==> config.mk <==
export PLATFORM = ihp-sg13g2
export DESIGN_NAME = difftest_runahead_event_queue
export DESIGN_NICKNAME = d
export VERILOG_FILES = /design/src/rtl/difftest_runahead_pkg.sv /design/src/rtl/difftest_runahead_event_sink.sv /design/src/rtl/difftest_runahead_event_queue.sv
export SDC_FILE = /design/constraint.sdc
export NUM_CORES = 2
export LEC_CHECK = 0
export ABC_AREA = 1
export BUFFER_PORTS_ARGS = -buffer_cell sg13g2_buf_2
export CAP_MARGIN = 20
export CORE_MARGIN = 20
export CORE_UTILIZATION = 30
export CTS_CLUSTER_DIAMETER = 50
export DETAILED_ROUTE_END_ITERATION = 10
export PLACE_DENSITY = 0.55
export SLEW_MARGIN = 15
export SYNTH_ARGS = -nofsm -noshare
export SYNTH_HDL_FRONTEND = slang
export SYNTH_SLANG_ARGS = --single-unit
==> constraint.sdc <==
create_clock -name io_clock -period 3.6 [get_ports io_clock]
set_input_delay 0.72 -clock io_clock [delete_from_list [all_inputs] [get_ports io_clock]]
set_output_delay 0.72 -clock io_clock [all_outputs]
set_load 0.02 [all_outputs]
==> src/rtl/difftest_runahead_pkg.sv <==
// Shared types and widths for the difftest run-ahead event queue and its sink.
// Entry payload fields are sized for the widest supported PC / checkpoint (64 bits).
package difftest_runahead_pkg;

  localparam int SEQ_W      = 8;
  localparam int DROP_W     = 16;
  localparam int PC_MAX_W   = 64;
  localparam int CKPT_MAX_W = 64;

  typedef struct packed {
    logic [SEQ_W-1:0]      index;
    logic                  branch;
    logic                  may_replay;
    logic [PC_MAX_W-1:0]   pc;
    logic [CKPT_MAX_W-1:0] checkpoint_id;
  } entry_t;

endpackage

==> src/rtl/difftest_runahead_event_sink.sv <==
// Reports each consumed run-ahead event to the difftest framework.
// Compiled to an empty shell for synthesis or when DIFFTEST is not defined.
module difftest_runahead_event_sink
  import difftest_runahead_pkg::*;
(
  input logic       io_clock,
  input logic [7:0] io_coreid,
  input logic       fire,
  input entry_t     head
);

`ifdef DIFFTEST
`ifndef SYNTHESIS
  int unsigned  sink_calls_r = 0;
  logic [7:0]   last_coreid_r;
  logic [7:0]   last_index_r;
  logic         last_valid_r;
  logic         last_branch_r;
  logic         last_may_replay_r;
  logic [63:0]  last_pc_r;
  logic [63:0]  last_checkpoint_id_r;

  function automatic void v_difftest_RunaheadEvent(
    input byte     coreid,
    input byte     index,
    input bit      valid,
    input bit      branch,
    input bit      may_replay,
    input longint  pc,
    input longint  checkpoint_id
  );
    last_coreid_r        = coreid;
    last_index_r         = index;
    last_valid_r         = valid;
    last_branch_r        = branch;
    last_may_replay_r    = may_replay;
    last_pc_r            = pc;
    last_checkpoint_id_r = checkpoint_id;
    sink_calls_r         = sink_calls_r + 32'd1;
  endfunction

  // One sink call per completed pop.
  always @(posedge io_clock) begin
    if (fire) begin
      v_difftest_RunaheadEvent(io_coreid, head.index, 1'b1, head.branch,
                               head.may_replay, head.pc, head.checkpoint_id);
    end
  end
`else
  logic unused_s;
  assign unused_s = ^{io_clock, io_coreid, fire, head};
`endif
`else
  logic unused_s;
  assign unused_s = ^{io_clock, io_coreid, fire, head};
`endif

endmodule

==> src/rtl/difftest_runahead_event_queue.sv <==
// Multi-channel run-ahead event FIFO: compacts up to NUM_CH events per cycle,
// tags them with sequence numbers, tracks drops and checkpoint ordering.
module difftest_runahead_event_queue
  import difftest_runahead_pkg::*;
#(
  parameter int NUM_CH = 2,
  parameter int DEPTH  = 8,
  parameter int PC_W   = 64,
  parameter int CKPT_W = 64
) (
  input  logic                       io_clock,
  input  logic                       io_reset,
  input  logic [7:0]                 io_coreid,
  input  logic                       io_flush,
  input  logic [NUM_CH-1:0]          io_in_valid,
  input  logic [NUM_CH-1:0]          io_in_branch,
  input  logic [NUM_CH-1:0]          io_in_may_replay,
  input  logic [NUM_CH*PC_W-1:0]     io_in_pc,
  input  logic [NUM_CH*CKPT_W-1:0]   io_in_checkpoint_id,
  output logic                       io_out_valid,
  input  logic                       io_out_ready,
  output logic [7:0]                 io_out_index,
  output logic                       io_out_branch,
  output logic                       io_out_may_replay,
  output logic [PC_W-1:0]            io_out_pc,
  output logic [CKPT_W-1:0]          io_out_checkpoint_id,
  output logic [$clog2(DEPTH):0]     io_count,
  output logic [DROP_W-1:0]          io_drop_count,
  output logic                       io_overflow,
  output logic                       io_ckpt_err
);

  localparam int PTR_W  = $clog2(DEPTH);
  localparam int CNT_W  = PTR_W + 1;
  localparam int DSUM_W = DROP_W + 1;

  entry_t             mem_r [DEPTH];
  logic [PTR_W-1:0]   rd_ptr_r;
  logic [PTR_W-1:0]   wr_ptr_r;
  logic [CNT_W-1:0]   count_r;
  logic [SEQ_W-1:0]   seq_r;
  logic [DROP_W-1:0]  drop_r;
  logic               overflow_r;
  logic               ckpt_err_r;
  logic               ref_valid_r;
  logic [CKPT_W-1:0]  ref_r;

  logic               pop_s;
  logic [CNT_W-1:0]   free_s;
  logic [NUM_CH-1:0]  acc_s;
  logic [PTR_W-1:0]   slot_s  [NUM_CH];
  entry_t             entry_s [NUM_CH];
  logic [CNT_W-1:0]   acc_cnt_s;
  logic [2:0]         drop_cnt_s;
  logic               ckpt_viol_s;
  logic               ref_valid_s;
  logic [CKPT_W-1:0]  ref_s;
  logic [DSUM_W-1:0]  drop_sum_s;
  logic [DROP_W-1:0]  drop_next_s;
  entry_t             head_s;
  logic               fire_s;

  // Channel compaction, sequence tagging, drop counting and checkpoint ordering.
  always_comb begin
    logic [CNT_W-1:0]  acc_v;
    logic [2:0]        drop_v;
    logic              viol_v;
    logic              refv_v;
    logic [CKPT_W-1:0] ref_v;
    pop_s  = (count_r != {CNT_W{1'b0}}) && io_out_ready;
    free_s = CNT_W'(DEPTH) - count_r + (pop_s ? CNT_W'(1) : CNT_W'(0));
    acc_v  = {CNT_W{1'b0}};
    drop_v = 3'd0;
    viol_v = 1'b0;
    refv_v = ref_valid_r;
    ref_v  = ref_r;
    for (int k = 0; k < NUM_CH; k++) begin
      acc_s[k]                  = 1'b0;
      slot_s[k]                 = wr_ptr_r + acc_v[PTR_W-1:0];
      entry_s[k].index          = seq_r + SEQ_W'(acc_v);
      entry_s[k].branch         = io_in_branch[k];
      entry_s[k].may_replay     = io_in_may_replay[k];
      entry_s[k].pc             = PC_MAX_W'(io_in_pc[k*PC_W +: PC_W]);
      entry_s[k].checkpoint_id  = CKPT_MAX_W'(io_in_checkpoint_id[k*CKPT_W +: CKPT_W]);
      if (io_in_valid[k]) begin
        if (acc_v < free_s) begin
          acc_s[k] = 1'b1;
          acc_v    = acc_v + CNT_W'(1);
          if (io_in_branch[k]) begin
            if (refv_v && (io_in_checkpoint_id[k*CKPT_W +: CKPT_W] <= ref_v)) begin
              viol_v = 1'b1;
            end else begin
              viol_v = viol_v;
            end
            refv_v = 1'b1;
            ref_v  = io_in_checkpoint_id[k*CKPT_W +: CKPT_W];
          end else begin
            refv_v = refv_v;
          end
        end else begin
          drop_v = drop_v + 3'd1;
        end
      end else begin
        acc_v = acc_v;
      end
    end
    acc_cnt_s   = acc_v;
    drop_cnt_s  = drop_v;
    ckpt_viol_s = viol_v;
    ref_valid_s = refv_v;
    ref_s       = ref_v;
    drop_sum_s  = {1'b0, drop_r} + DSUM_W'(drop_cnt_s);
    if (drop_sum_s[DROP_W]) begin
      drop_next_s = {DROP_W{1'b1}};
    end else begin
      drop_next_s = drop_sum_s[DROP_W-1:0];
    end
  end

  // Entry storage; deliberately not reset.
  always_ff @(posedge io_clock) begin
    for (int k = 0; k < NUM_CH; k++) begin
      if (acc_s[k] && !io_flush) begin
        mem_r[slot_s[k]] <= entry_s[k];
      end
    end
  end

  // Pointers, occupancy, sequence counter and sticky status.
  always_ff @(posedge io_clock or posedge io_reset) begin
    if (io_reset) begin
      rd_ptr_r    <= {PTR_W{1'b0}};
      wr_ptr_r    <= {PTR_W{1'b0}};
      count_r     <= {CNT_W{1'b0}};
      seq_r       <= {SEQ_W{1'b0}};
      drop_r      <= {DROP_W{1'b0}};
      overflow_r  <= 1'b0;
      ckpt_err_r  <= 1'b0;
      ref_valid_r <= 1'b0;
      ref_r       <= {CKPT_W{1'b0}};
    end else if (io_flush) begin
      rd_ptr_r    <= {PTR_W{1'b0}};
      wr_ptr_r    <= {PTR_W{1'b0}};
      count_r     <= {CNT_W{1'b0}};
      ref_valid_r <= 1'b0;
      ref_r       <= {CKPT_W{1'b0}};
    end else begin
      rd_ptr_r    <= rd_ptr_r + {{(PTR_W-1){1'b0}}, pop_s};
      wr_ptr_r    <= wr_ptr_r + acc_cnt_s[PTR_W-1:0];
      count_r     <= count_r + acc_cnt_s - {{(CNT_W-1){1'b0}}, pop_s};
      seq_r       <= seq_r + SEQ_W'(acc_cnt_s);
      drop_r      <= drop_next_s;
      overflow_r  <= overflow_r | (drop_cnt_s != 3'd0);
      ckpt_err_r  <= ckpt_err_r | ckpt_viol_s;
      ref_valid_r <= ref_valid_s;
      ref_r       <= ref_s;
    end
  end

  assign head_s               = mem_r[rd_ptr_r];
  assign io_out_valid         = (count_r != {CNT_W{1'b0}});
  assign io_out_index         = head_s.index;
  assign io_out_branch        = head_s.branch;
  assign io_out_may_replay    = head_s.may_replay;
  assign io_out_pc            = head_s.pc[PC_W-1:0];
  assign io_out_checkpoint_id = head_s.checkpoint_id[CKPT_W-1:0];
  assign io_count             = count_r;
  assign io_drop_count        = drop_r;
  assign io_overflow          = overflow_r;
  assign io_ckpt_err          = ckpt_err_r;

  assign fire_s = pop_s & ~io_flush & ~io_reset;

  difftest_runahead_event_sink u_sink (
    .io_clock  (io_clock),
    .io_coreid (io_coreid),
    .fire      (fire_s),
    .head      (head_s)
  );

endmodule
==> key figures <==
Status
  • Outcome: finished with violations
  • Failing checks: fanout limit

Detailed routing
  • Final Routed Wirelength: 359400 um
  • Per-cell routed wire length: 34.24 um
  • DRC errors left: 0
  • Iter 0 DRT Violations: 4439
  • DRT Pass-1 Iters: 7
  • Vias: 64730
  • Vias per cell: 6.167
  • Detail Route Antenna Nets: 0

Cells and area
  • # fillers: 24820
  • Total Nets Final: 10590
  • Area delta synth->final: 27.33%
  • Fin area: 150100 sq um
  • Layout cell share with drive strength beyond 1: 0.1055
  • Multi-input logic area: 44390 sq um
  • Sequential cell area: 59030 sq um

Flow run
  • Max Cap Violations: 0

Min path
  • Hold Path Stages: 2
  • Type of the most critical hold path: reg -> reg
  • Worst Hold Launch: mem_r[0][45]
  • Hold EP: mem_r[0][45]

Power
  • Internal: 0.04544 W
  • Sw Pwr: 0.01546 W
  • Comb pwr share: 0.210
  • Power share of the sequential group: 0.445
  • Sw Ratio: 0.2539
  • Worst VDD drop: 13.83 mV
  • Power per standard cell area: 406.0 nW/um^2
  • Power share of the clock group: 0.345
  • Lkg Pwr: 15920 nW

Clock network
  • Post-CTS Setup Repair Bufs: 0
  • Clock sink total: 1205
  • Clock buffer depth: 4
  • Worst-path clk slew: 20 ps
  • Cts bufs inserted: 326
  • H-tree Lvls: 6
  • Post-cts resize count: 0
  • Clk Latency, worst-skew pair: 470 ps
  • Clk root buf: buf_16
  • Hold buffers post-CTS: 0
  • TritonCTS clock tree: built

Synth
  • Commonest cells in the netlist: o21ai_1, a22oi_1, inv_1, dfrbpq_1, buf_1
  • Syn Area/Cell: 14.36 sq um
  • Syn Inst Count: 8208
  • Commonest register cell after synthesis: dfrbpq_1
  • #FFs+latches synth: 1205
  • Post-synth cell types: 33
  • YS warnings: 1
  • Top cells by area, synth: dfrbpq_1, a22oi_1, o21ai_1
  • Mapped Area: 117800 sq um
  • Top-count cell post-synth: o21ai_1
  • Share of the synthesized area in the top cell type: 0.5012
  • Synth area leader: dfrbpq_1
  • Seq/Total Area, Yosys: 0.5012

Critical path
  • CP Cell Sequence: buf_2 > buf_1 > buf_1 > buf_1 > buf_1 > buf_1 > a21oi_1 > a22oi_1 > a22oi_1 > buf_2
  • Worst R2R Start: io_count[0]
  • Crit Path Class: reg -> out
  • Cells on worst reg2reg path: 26
  • CP endpoint kind: output pin
  • WP data arrival: 2440 ps
  • CP required: 2880 ps
  • Crit-path max FO: 8
  • Critical path's top delay family: buffers and inverters
  • RR Endpoint: io_ckpt_err
  • Worst reg2reg setup slack: 500 ps
  • Worst path max stage delay: 280 ps
  • Most frequent CP cell: buf_1
  • Startpoint Class: flop
  • Buffers plus inverters on the worst setup path: 7
  • Worst path depth: 10
  • Slowest stage cell, crit path: dfrbpq_2

STA
  • RSZ-0062 raised after global routing: no
  • Worst slew margin: 0.7806
  • Fmax: 316.1 MHz
  • Final period util: 0.8787
  • Tmin final: 3163 ps
  • Hold slack: 297.9 ps
  • Max-fanout violation count: 1
  • Setup Viol. Count Final: 0
  • Fin. Hold Viols: 0
  • Fin. max-slew vios: 0
  • Worst slew pin tran: 550.0 ps
  • Clock Skews: 35.44 ps

Global routing
  • Grt ovf: 0
  • Largest net degree at the start of global routing: 17
  • Vias in the first global route: 64560
  • First-pass GRT wire length: 516700 um
  • Initial antenna violation count: 8
  • All-layer global routing usage: 0.1009

Die
  • Core Area: 390700 sq um
  • Horiz. Die Dim: 666.7 um
  • Die Y: 666.7 um
  • Rows: 165
  • Die area: 444500 sq um
  • # IOs: 435
  • Starting Density: 0.3016
  • # Taps: 0

Placement
  • Hpwl dp: 278200 um
  • Placer Congestion: 0.5103
  • # port buffers: 426
  • Area after DPL: 132400 sq um
layout make-up:
type / instances / area share
timing repair buffer: 1629 / 0.09238
clock inverter: 115 / 0.005780
inverter: 1309 / 0.04756
antenna: 4 / 0.0001451
multi-input combinational: 4742 / 0.2958
sequential: 1205 / 0.3934
tie: 1104 / 0.05340
clock buffer: 389 / 0.1115
state kept, by name, summed over array words and instances (netlist names):
signal	flops
io_ckpt_err	1
io_drop_count	16
ref_r	64
io_count	4
seq_r	8
io_overflow	1
mem_r	1104
ref_valid_r	1
rd_ptr_r	3
wr_ptr_r	3
layer usage:
layer | global-route usage | wire length (um)
Metal2 | 0.2283 | 170600
Metal3 | 0.1741 | 170100
Metal4 | 0.005873 | 18360
Metal5 | 0 | 290
per-stage QoR:
step / worst slack, ps / cells / util / setup TNS, ps / power (W)
after floorplan: 933.7 / 9311 / - / 0 / 0.03501
after global placement: -109.8 / 9989 / 0.3390 / -109.8 / 0.03970
after detailed placement: -33.58 / 9989 / 0.3390 / -33.58 / 0.03999
after CTS: 101.7 / 10490 / 0.3840 / 0 / 0.06103
after global routing: 57.95 / 10490 / 0.3840 / 0 / 0.06349
final: 436.7 / 10500 / 0.3841 / 0 / 0.06091
cell families (layout without fill, tap and decap cells):
logic type,after synthesis,count (layout),share of synthesized area
flops,1205,1205,0.5012
xor+xnor,39,39,0.004806
simple gates,1064,1064,0.07016
buf+inv,2260,3442,0.1224
other cells,1,1108,0.00006162
compound gates,3639,3639,0.3014
cell usage in the layout (no fill, tap or decap), types with 5 or more instances in the layout:
cell	instances
a22oi_1	1381
buf_2	546
and2_1	10
a21o_1	9
inv_2	49
nand3b_1	11
tiehi	1104
nor4_1	13
nor2b_1	37
o21ai_1	1429
nor3_1	26
buf_8	90
nand2b_1	29
nand4_1	18
nor2_1	177
xnor2_1	37
dfrbpq_1	1204
inv_1	1345
nand3_1	42
a21oi_1	819
inv_4	30
buf_4	26
buf_1	1007
nor2_2	5
nand2_2	5
buf_16	349
nand2_1	678
tightest hold or removal path, stage by stage (launching register included):
cell and delay (ps):
dfrbpq_1 170, inv_1 40, o21ai_1 50
worst max path at each step:
stage	startpoint	endpoint	slack [ps]
3_5_place_dp	io_out_ready	io_ckpt_err	-30
2_1_floorplan	io_reset	io_ckpt_err	930
3_3_place_gp	io_out_ready	io_ckpt_err	-110
5_1_grt	rd_ptr_r[2]	io_out_pc[9]	60
4_1_cts	rd_ptr_r[2]	io_out_pc[9]	100
6_report	rd_ptr_r[2]	io_out_pc[9]	440
power groups by stage:
| stage | combinational (W) | sequential (W) | clock (W) |
|---|---|---|---|
| 2_1_floorplan | 0.00812 | 0.0269 | 0 |
| 3_3_place_gp | 0.0125 | 0.0272 | 0 |
| 3_5_place_dp | 0.0127 | 0.0272 | 0 |
| 4_1_cts | 0.0128 | 0.0271 | 0.0210 |
| 5_1_grt | 0.0143 | 0.0274 | 0.0217 |
| 6_report | 0.0128 | 0.0271 | 0.0210 |
(Power assumes the default switching activity.)
